==> src/rtl/sdram_bank_tracker.sv <==
// One bank's open flag, open row and tRCD down-counter.
// State updates on the edge that samples act_i/close_i; no backpressure.
module sdram_bank_tracker #(
    parameter int ROW_W    = 13,
    parameter int TRCD_CYC = 1
) (
    input  logic             clk,
    input  logic             rst,
    input  logic             act_i,
    input  logic             close_i,
    input  logic [ROW_W-1:0] row_i,
    output logic             is_open_o,
    output logic [ROW_W-1:0] row_o,
    output logic             rcd_ok_o
);
    localparam int RCD_W = (TRCD_CYC < 1) ? 1 : $clog2(TRCD_CYC + 1);
    localparam logic [RCD_W-1:0] RCD_LOAD = RCD_W'((TRCD_CYC > 0) ? TRCD_CYC - 1 : 0);

    logic             open_q;
    logic [ROW_W-1:0] row_q;
    logic [RCD_W-1:0] rcd_q;

    always_ff @(posedge clk) begin
        if (rst) begin
            open_q <= 1'b0;
            row_q  <= '0;
            rcd_q  <= '0;
        end else begin
            if (rcd_q != '0) rcd_q <= rcd_q - 1'b1;
            // The top only raises act_i for an idle bank, so act and close never conflict
            if (act_i) begin
                open_q <= 1'b1;
                row_q  <= row_i;
                rcd_q  <= RCD_LOAD;
            end else if (close_i) begin
                open_q <= 1'b0;
            end
        end
    end

    assign is_open_o = open_q;
    assign row_o     = row_q;
    assign rcd_ok_o  = (rcd_q == '0);

endmodule

==> config.mk <==
export PLATFORM = asap7
export DESIGN_NAME = sdram_bank_tracker
export DESIGN_NICKNAME = d
export VERILOG_FILES = /design/src/rtl/sdram_bank_tracker.sv
export SDC_FILE = /design/constraint.sdc
export NUM_CORES = 1
export LEC_CHECK = 0
export ABC_AREA = 1
export BUFFER_PORTS_ARGS = -buffer_cell BUFx2_ASAP7_75t_R
export CAP_MARGIN = 20
export CORE_UTILIZATION = 30
export CORNER = WC
export CTS_BUF_LIST = BUFx16f_ASAP7_75t_R
export DETAILED_ROUTE_END_ITERATION = 12
export PLACE_DENSITY = 0.56
export SLEW_MARGIN = 40
export SYNTH_ARGS = -nofsm -noshare
export SYNTH_HDL_FRONTEND = slang
export SYNTH_SLANG_ARGS = --single-unit
==> constraint.sdc <==
# times in ps, capacitances in fF
create_clock -name clk -period 220 [get_ports clk]
set_input_delay 44 -clock clk [delete_from_list [all_inputs] [get_ports clk]]
set_output_delay 44 -clock clk [all_outputs]
set_load 0.5 [all_outputs]
==> results of run 1 <==
## synth_stat cells
master    instances
AOI21x1          14
BUFx12f           1
BUFx3             1
BUFx4f            1
BUFx6f            1
DFFHQNx1         15
INVx1            15
INVx5             1
NAND2x1          26
NAND2x2           1
TIELOx1           1
## layout make-up
| type | instances | area (um2) |
|---|---|---|
| clock buffer | 3 | 0.962 |
| tap | 40 | 1.17 |
| timing repair buffer | 44 | 3.31 |
| fill | 187 | 15.9 |
| multi-input combinational | 41 | 4.05 |
| clock inverter | 1 | 0.0437 |
| inverter | 16 | 0.802 |
| sequential | 15 | 4.37 |
| tie | 1 | 0.0437 |
## report_power, final
group | switching (mW) | internal (mW)
Clock | 0.0258 | 0.0742
Sequential | 0.000994 | 0.0678
Combinational | 0.0127 | 0.0123
## worst max-delay path, cell delays in order, from the launching register on
cell	delay [ps]
DFFHQNx1	77
INVx2	23
BUFx3	28
## worst max-delay path by stage
stage	endpoint	slack, ps	depth (start not counted)
global placement	row_o[3]	30	4
detailed placement	row_o[7]	29	4
floorplan	is_open_o	49	3
finish	row_o[12]	-0.8	2
CTS	row_o[12]	-2	2
global route	row_o[12]	-5	2
## flip-flops by register name, indices dropped and copies added, names as in the netlist
register	count
rcd_q	1
is_open_o	1
row_o	13
## per-layer routing
metal	global-route usage, %	routed length [um]	up-vias
M2	8.49	68	362
M7	0	0	-
M5	1.14	6	0
M4	3.64	29	11
M6	0	0	0
M3	7.24	74	44
M1	-	-	310
## cells by family (layout without fill, tap and decap cells)
| group | count (synthesis) | count (layout) |
|---|---|---|
| flip-flops | 15 | 15 |
| AND/OR/NAND/NOR | 27 | 27 |
| other | 1 | 1 |
| buffers and inverters | 20 | 64 |
| AO/OA/AOI/OAI | 14 | 14 |
## what timing repair did
action,in CTS,in global routing
endpoints found under the setup margin,4,13
hold buffers,0,0
resized for setup,3,5
setup buffers,2,9
==> impl_metrics.env, run 1 <==
export IMPL_ys_warn_count=1
export IMPL_whs_ps=30.4
export IMPL_die_area_um2=59.7
export IMPL_r2r_start="row_o[7]"
export IMPL_synth_xor_area_share_pct=0
export IMPL_area_growth_pct=49.9
export IMPL_status="finished with violations"
export IMPL_synth_simple_area_share_pct=24.6
export IMPL_grt_overflow=0
export IMPL_hold_violations=0
export IMPL_cts_buffers=3
export IMPL_core_um2=30.6
export IMPL_p_leak_nw=178
export IMPL_power_density_nw_per_um2=13100
export IMPL_fmax_ghz=4.53
export IMPL_design_area_um2=14.8
export IMPL_mostFrequentLayoutCell="BUFx2"
export IMPL_synth_comb_area_leader="simple AND/OR/NAND/NOR gates"
export IMPL_violations="setup timing"
export IMPL_crit_type="reg -> out"
export IMPL_die_w_um=7.73
export IMPL_ys_top_cells_by_area="DFFHQNx1 (44%), NAND2x1 (23%), AOI21x1 (17%), INVx1 (6.7%), BUFx12f (2.7%)"
export IMPL_clkSlewWorstSetupHoldPaths_ps=13
export IMPL_min_to="row_o[4]"
export IMPL_grt_start_max_net_pins=15
export IMPL_drc_errors=0
export IMPL_grt_usage_pct=4.13
export IMPL_cts_sinks=15
export IMPL_totalWireLength_um=179
export IMPL_finish_utilization_pct=48.2
export IMPL_die_y_um=7.73
export IMPL_min_path_type="in -> reg"
export IMPL_seq_area_frac_synth_pct=44.4
export IMPL_cts_htree_levels=1
export IMPL_pin_count=32
export IMPL_synth_seq_cells=15
export IMPL_cp_startpoint="row_o[12]"
export IMPL_fin_total_pwr_mw=0.194
export IMPL_start_util_pct=32.1
export IMPL_drive_gt1_share_pct=43.0
export IMPL_firstDrtPassIters=2
export IMPL_vias=727
export IMPL_dp_cells=146
export IMPL_cts_max_path_buffers=2
export IMPL_critPathRequiredTime_ps=176
export IMPL_rsz0062_at_grt="yes"
export IMPL_syn_cell_area_um2=9.84
export IMPL_synth_distinct_cells=11
export IMPL_synth_compound_area_share_pct=16.6
export IMPL_setup_violations_final=1
export IMPL_fin_ws_ps=-0.819
export IMPL_ant_nets=0
export IMPL_yosysTopAreaCell="DFFHQNx1"
export IMPL_post_route_min_period_ps=221
export IMPL_grt_pass1_wl_um=305
export IMPL_synth_fp_nets=94
export IMPL_clockRootBuffer="BUFx16f"
export IMPL_max_cap_viol_count=0
export IMPL_maxSlewViolCount=0
export IMPL_final_period_utilization_pct=100
export IMPL_io_buffers=31
export IMPL_synthAdderAreaFrac_pct=0
export IMPL_postSynthCellCount=77
export IMPL_hpwl_um=139
export IMPL_cp_start_kind="flop"
export IMPL_detail_route_wl_per_cell_um=1.11
export IMPL_num_rows=20
export IMPL_avgSynthCellArea_um2=0.128
export IMPL_r2r_setup_slack_ps=19
export IMPL_min_delay_start="row_i[4]"
export IMPL_final_cell_mix="BUFx2 (37), NAND2x1 (26), DFFHQNx1 (15)"
export IMPL_fin_nets=139
export IMPL_relSlewSlack_pct=57.7
export IMPL_netlist_area_leader_share_pct=44.4
export IMPL_antenna_cells=0
export IMPL_tightest_slew_ps=135
export IMPL_path_max_fanout=2
export IMPL_cts_tree="built"
export IMPL_place_gp_congestion=0.490
export IMPL_crit_arrival_ps=177
export IMPL_skew_ps=0
export IMPL_r2r_cells=5
export IMPL_dp_slack_ps=28.9
export IMPL_vias_per_cell=4.52
export IMPL_insertion_delay_ps=48
export IMPL_dpl_instance_area_um2=12.8
export IMPL_drt_iter0_markers=1
export IMPL_ir_drop_mv=9.97
export IMPL_timing_rr_end="row_o[7]"
export IMPL_finalNonFillerCells=161
export IMPL_tns_ps=-0.819
export IMPL_grt_pass1_vias=729
export IMPL_crit_path_end_kind="primary output"
export IMPL_holdPathStages=3
Power figures use the tool's default switching activity.
==> run 2, diff against run 1 <==
--- a/config.mk
+++ b/config.mk
@@ -12,6 +12,7 @@
 export CORNER = WC
 export CTS_BUF_LIST = BUFx16f_ASAP7_75t_R
 export DETAILED_ROUTE_END_ITERATION = 12
+export GPL_TIMING_DRIVEN = 0
 export PLACE_DENSITY = 0.56
 export SLEW_MARGIN = 40
 export SYNTH_ARGS = -nofsm -noshare
==> impl_metrics.env, run 2 (synthesis gave the netlist of run 1 again) <==
export IMPL_pin_count=32
export IMPL_path_max_fanout=2
export IMPL_largest_reg_flops=13
export IMPL_final_cell_mix="BUFx2 (39), NAND2x1 (26), INVx1 (15), DFFHQNx1 (15), AOI21x1 (14)"
export IMPL_vias=729
export IMPL_drive_gt1_share_pct=44.1
export IMPL_area_growth_pct=57.3
export IMPL_cts_htree_levels=1
export IMPL_fin_total_pwr_mw=0.197
export IMPL_die_w_um=7.73
export IMPL_dp_cells=147
export IMPL_design_area_um2=15.5
export IMPL_critPathBufInv=2
export IMPL_fin_nets=145
export IMPL_wl_m4_um=27
export IMPL_cts_buffers=3
export IMPL_drt_m2_wl_um=66
export IMPL_maxSlewViolCount=0
export IMPL_whs_ps=17.8
export IMPL_cts_tree="built"
export IMPL_die_y_um=7.73
export IMPL_grt_usage_pct=4.10
export IMPL_num_rows=20
export IMPL_firstDrtPassIters=2
export IMPL_critPathRequiredTime_ps=176
export IMPL_tightest_slew_ps=57.6
export IMPL_crit_path_end_kind="primary output"
export IMPL_place_gp_congestion=0.491
export IMPL_rsz0062_at_grt="yes"
export IMPL_core_um2=30.6
export IMPL_ant_nets=0
export IMPL_grt_start_max_net_pins=11
export IMPL_antenna_cells=0
export IMPL_clockRootBuffer="BUFx16f"
export IMPL_cp_slowest_cell="DFFHQNx1"
export IMPL_cp_start_kind="flop"
export IMPL_skew_ps=0
export IMPL_cts_max_path_buffers=2
export IMPL_io_buffers=30
export IMPL_drt_iter0_markers=2
export IMPL_mostFrequentLayoutCell="BUFx2"
export IMPL_clkSlewWorstSetupHoldPaths_ps=13
export IMPL_min_path_type="in -> reg"
export IMPL_max_cap_viol_count=0
export IMPL_status="completed"
export IMPL_crit_type="reg -> out"
export IMPL_cp_top_family="flip-flops"
export IMPL_nFillCells=177
export IMPL_p_leak_nw=195
export IMPL_hpwl_um=134
export IMPL_detail_route_wl_per_cell_um=1.06
export IMPL_final_period_utilization_pct=98.4
export IMPL_wl_m3_um=74
export IMPL_power_density_nw_per_um2=12700
export IMPL_drc_errors=0
export IMPL_totalWireLength_um=177
export IMPL_vias_per_cell=4.37
export IMPL_grt_pass1_vias=736
export IMPL_post_route_min_period_ps=217
export IMPL_grt_pass1_wl_um=301
export IMPL_die_area_um2=59.7
export IMPL_start_util_pct=32.1
export IMPL_dpl_instance_area_um2=13.2
export IMPL_grt_overflow=0
export IMPL_hold_violations=0
export IMPL_fmax_ghz=4.62
export IMPL_insertion_delay_ps=49
export IMPL_relSlewSlack_pct=82.0
export IMPL_cts_sinks=15
export IMPL_setup_violations_final=0
export IMPL_crit_arrival_ps=173
export IMPL_hold_buffers=0
export IMPL_finalNonFillerCells=167
export IMPL_slowest_delay_ps=70
export IMPL_ir_drop_mv=7.04
export IMPL_cp_cell_sequence="INVx1, BUFx3"
## run 2: changes by cell type in the layout (fill, tap and decap cells not counted), sizes merged
cell / previous run / this run
BUF: 47 / 53
## run 2: power breakdown
part	internal (mW)	switching [mW]	leakage [nW]
sequential	0.0678	0.000921	41.8
combinational	0.0145	0.0131	131
clock	0.0742	0.0261	21.6
total	0.157	0.0402	195
## run 2: what timing repair did
item | 4_1_cts | 5_1_grt
cloned | 0 | 0
setup endpoints to repair | 7 | 14
resized for setup | 2 | 6
setup buffers | 6 | 10
## run 2: area by class of cell
| type | instances | area (um2) | share of cell area, % |
|---|---|---|---|
| Tap cell | 40 | 1.17 | 7.53 |
| Tie cell | 1 | 0.0437 | 0.282 |
| Clock inverter | 1 | 0.0437 | 0.282 |
| Multi-Input combinational cell | 41 | 4.05 | 26.2 |
| Sequential cell | 15 | 4.37 | 28.2 |
| Buffer | 4 | 0.612 | 3.95 |
| Clock buffer | 3 | 0.962 | 6.21 |
| Timing Repair Buffer | 46 | 3.46 | 22.3 |
| Inverter | 16 | 0.773 | 4.99 |
## run 2: per-stage QoR
stage | setup TNS [ps] | setup slack, ps | util [%]
after detailed placement | 0 | 9.04 | 43.1
after global routing | -12.2 | -4.41 | 50.6
after floorplan | 0 | 49.3 | -
after CTS | 0 | 0.126 | 47.9
after global placement | 0 | 10.3 | 43.1
final | 0 | 3.42 | 50.6
## run 2: per-layer routing
metal  share of wire [%]  GRT usage (%)
M6                     0              0
M5                   5.1           1.93
M2                    37           7.87
M3                    42           6.98
M4                    15           3.78
M7                     0              0
## run 2: path summary, 6_finish.rpt
check             startpoint   endpoint  slack, ps  depth (start not counted)
hold / removal           rst   row_o[5]         18                          2
setup reg to reg    row_o[2]   row_o[2]         23                          5
hold reg to reg    row_o[10]  row_o[10]         98                          3
setup / recovery   row_o[10]  row_o[10]          3                          2
==> run 3, diff against run 2 <==
--- a/config.mk
+++ b/config.mk
@@ -8,6 +8,7 @@
 export ABC_AREA = 1
 export BUFFER_PORTS_ARGS = -buffer_cell BUFx2_ASAP7_75t_R
 export CAP_MARGIN = 20
+export CORE_MARGIN = 1.2
 export CORE_UTILIZATION = 30
 export CORNER = WC
 export CTS_BUF_LIST = BUFx16f_ASAP7_75t_R
==> impl_metrics.env, run 3 (synthesis gave the netlist of run 1 again) <==
export IMPL_grt_pass1_vias=738
export IMPL_core_um2=30.6
export IMPL_p_leak_nw=190
export IMPL_path_max_fanout=2
export IMPL_max_cap_viol_count=0
export IMPL_vias_per_cell=4.39
export IMPL_final_period_utilization_pct=100
export IMPL_area_growth_pct=53.9
export IMPL_die_area_um2=66.0
export IMPL_cts_htree_levels=1
export IMPL_skew_ps=0
export IMPL_cts_buffers=3
export IMPL_timing_rr_end="row_o[9]"
export IMPL_final_cell_mix="BUFx2 (29), NAND2x1 (26), DFFHQNx1 (15)"
export IMPL_dp_cells=147
export IMPL_grt_overflow=0
export IMPL_tightest_slew_ps=55.8
export IMPL_status="finished with violations"
export IMPL_hold_buffers=0
export IMPL_crit_arrival_ps=177
export IMPL_power_frac_clock_pct=51.1
export IMPL_maxSlewViolCount=0
export IMPL_combPwrFrac_pct=13.8
export IMPL_pin_count=32
export IMPL_fin_ws_ps=-0.927
export IMPL_io_buffers=30
export IMPL_clkSlewWorstSetupHoldPaths_ps=13
export IMPL_drt_iter0_markers=5
export IMPL_drive_gt1_share_pct=43.8
export IMPL_fmax_ghz=4.53
export IMPL_largest_reg_flops=13
export IMPL_switching_power_mw=0.0398
export IMPL_fin_nets=139
export IMPL_drc_errors=0
export IMPL_cts_max_path_buffers=2
export IMPL_grt_start_max_net_pins=11
export IMPL_grt_pass1_wl_um=306
export IMPL_clockRootBuffer="BUFx16f"
export IMPL_cp_start_kind="flop"
export IMPL_mostFrequentLayoutCell="BUFx2"
export IMPL_grt_usage_pct=3.58
export IMPL_ant_nets=0
export IMPL_endpoint="row_o[5]"
export IMPL_start_util_pct=32.1
export IMPL_r2r_cells=5
export IMPL_firstDrtPassIters=2
export IMPL_vias=706
export IMPL_power_switching_share_pct=20.3
export IMPL_power_density_nw_per_um2=12900
export IMPL_place_gp_congestion=0.450
export IMPL_crit_type="reg -> out"
export IMPL_detail_route_wl_per_cell_um=1.14
export IMPL_cts_tree="built"
export IMPL_antenna_cells=0
export IMPL_num_rows=20
export IMPL_seqPwrFrac_pct=35.2
export IMPL_die_w_um=8.13
export IMPL_crit_path_end_kind="primary output"
export IMPL_cts_sinks=15
export IMPL_fin_total_pwr_mw=0.196
export IMPL_rsz0062_at_grt="yes"
export IMPL_relSlewSlack_pct=82.6
export IMPL_min_path_type="in -> reg"
export IMPL_power_internal_mw=0.156
export IMPL_ir_drop_mv=8.38
export IMPL_insertion_delay_ps=48
export IMPL_r2r_setup_slack_ps=22
export IMPL_cp_startpoint="row_o[5]"
export IMPL_finalNonFillerCells=161
export IMPL_critPathRequiredTime_ps=176
export IMPL_post_route_min_period_ps=221
export IMPL_r2r_start="row_o[9]"
export IMPL_die_y_um=8.13
export IMPL_hold_violations=0
export IMPL_hpwl_um=141
export IMPL_totalWireLength_um=183
export IMPL_setup_violations_final=1
export IMPL_nFillCells=182
export IMPL_violations="setup timing"
## run 3: cell count changes in the layout (fill, tap and decap cells not counted)
cell / delta
BUFx2: -10
BUFx3: +4
INVx1: -3
INVx2: +3
## run 3: final cells by class
type                       count  area (um2)  share of cell area, %
tie                            1      0.0437                  0.289
timing repair buffer          40        3.08                   20.3
clock inverter                 1      0.0437                  0.289
multi-input combinational     41        4.05                   26.8
tap                           40        1.17                   7.70
buffer                         4       0.612                   4.04
clock buffer                   3       0.962                   6.35
sequential                    15        4.37                   28.9
inverter                      16       0.816                   5.39
## run 3: worst min-delay path by stage
stage                     cells after the start       end  slack [ps]  startpoint
after floorplan                               2  row_o[1]          55    row_i[1]
after global placement                        2  row_o[9]          71         rst
after detailed placement                      2  row_o[1]          71         rst
after CTS                                     2  row_o[1]          19         rst
after global routing                          2  row_o[2]          20         rst
final                                         2  row_o[2]          19         rst
## run 3: routing by layer
metal  routed length (um)  global-route usage, %  up-vias
M6                      0                      0        0
M5                     11                   1.95        0
M3                     77                   5.96       38
M7                      0                      0        -
M4                     20                   2.58       14
M1                      -                      -      310
M2                     73                   7.34      344
## run 3: per-stage QoR
step / TNS, ps / utilization (%) / hold WS (ps) / worst slack [ps] / area (um2)
after floorplan: 0 / - / 54.7 / 49.3 / 9.84
after global placement: 0 / 43.1 / 71.0 / 9.94 / 13.2
after detailed placement: 0 / 43.1 / 71.4 / 9.54 / 13.2
after CTS: -3.76 / 47.7 / 18.5 / -3.76 / 14.6
after global routing: -14.9 / 49.5 / 20.1 / -9.13 / 15.1
final: -0.927 / 49.5 / 18.5 / -0.927 / 15.1
## run 3: power groups by stage
stage | clock [mW] | sequential (mW) | combinational [mW]
final | 0.100 | 0.0689 | 0.0269
after global routing | 0.104 | 0.0690 | 0.0287
after CTS | 0.101 | 0.0687 | 0.0254
after detailed placement | 0 | 0.0699 | 0.0239
after global placement | 0 | 0.0699 | 0.0238
after floorplan | 0 | 0.0699 | 0.0143
## run 3: critical path, cell delays in order, from the launching register on
cell and delay (ps):
DFFHQNx1 74, INVx1 25, BUFx3 29
## run 3: repair_timing
item	4_1_cts	5_1_grt
resized for setup	3	12
setup buffers	5	5
endpoints found under the setup margin	7	13
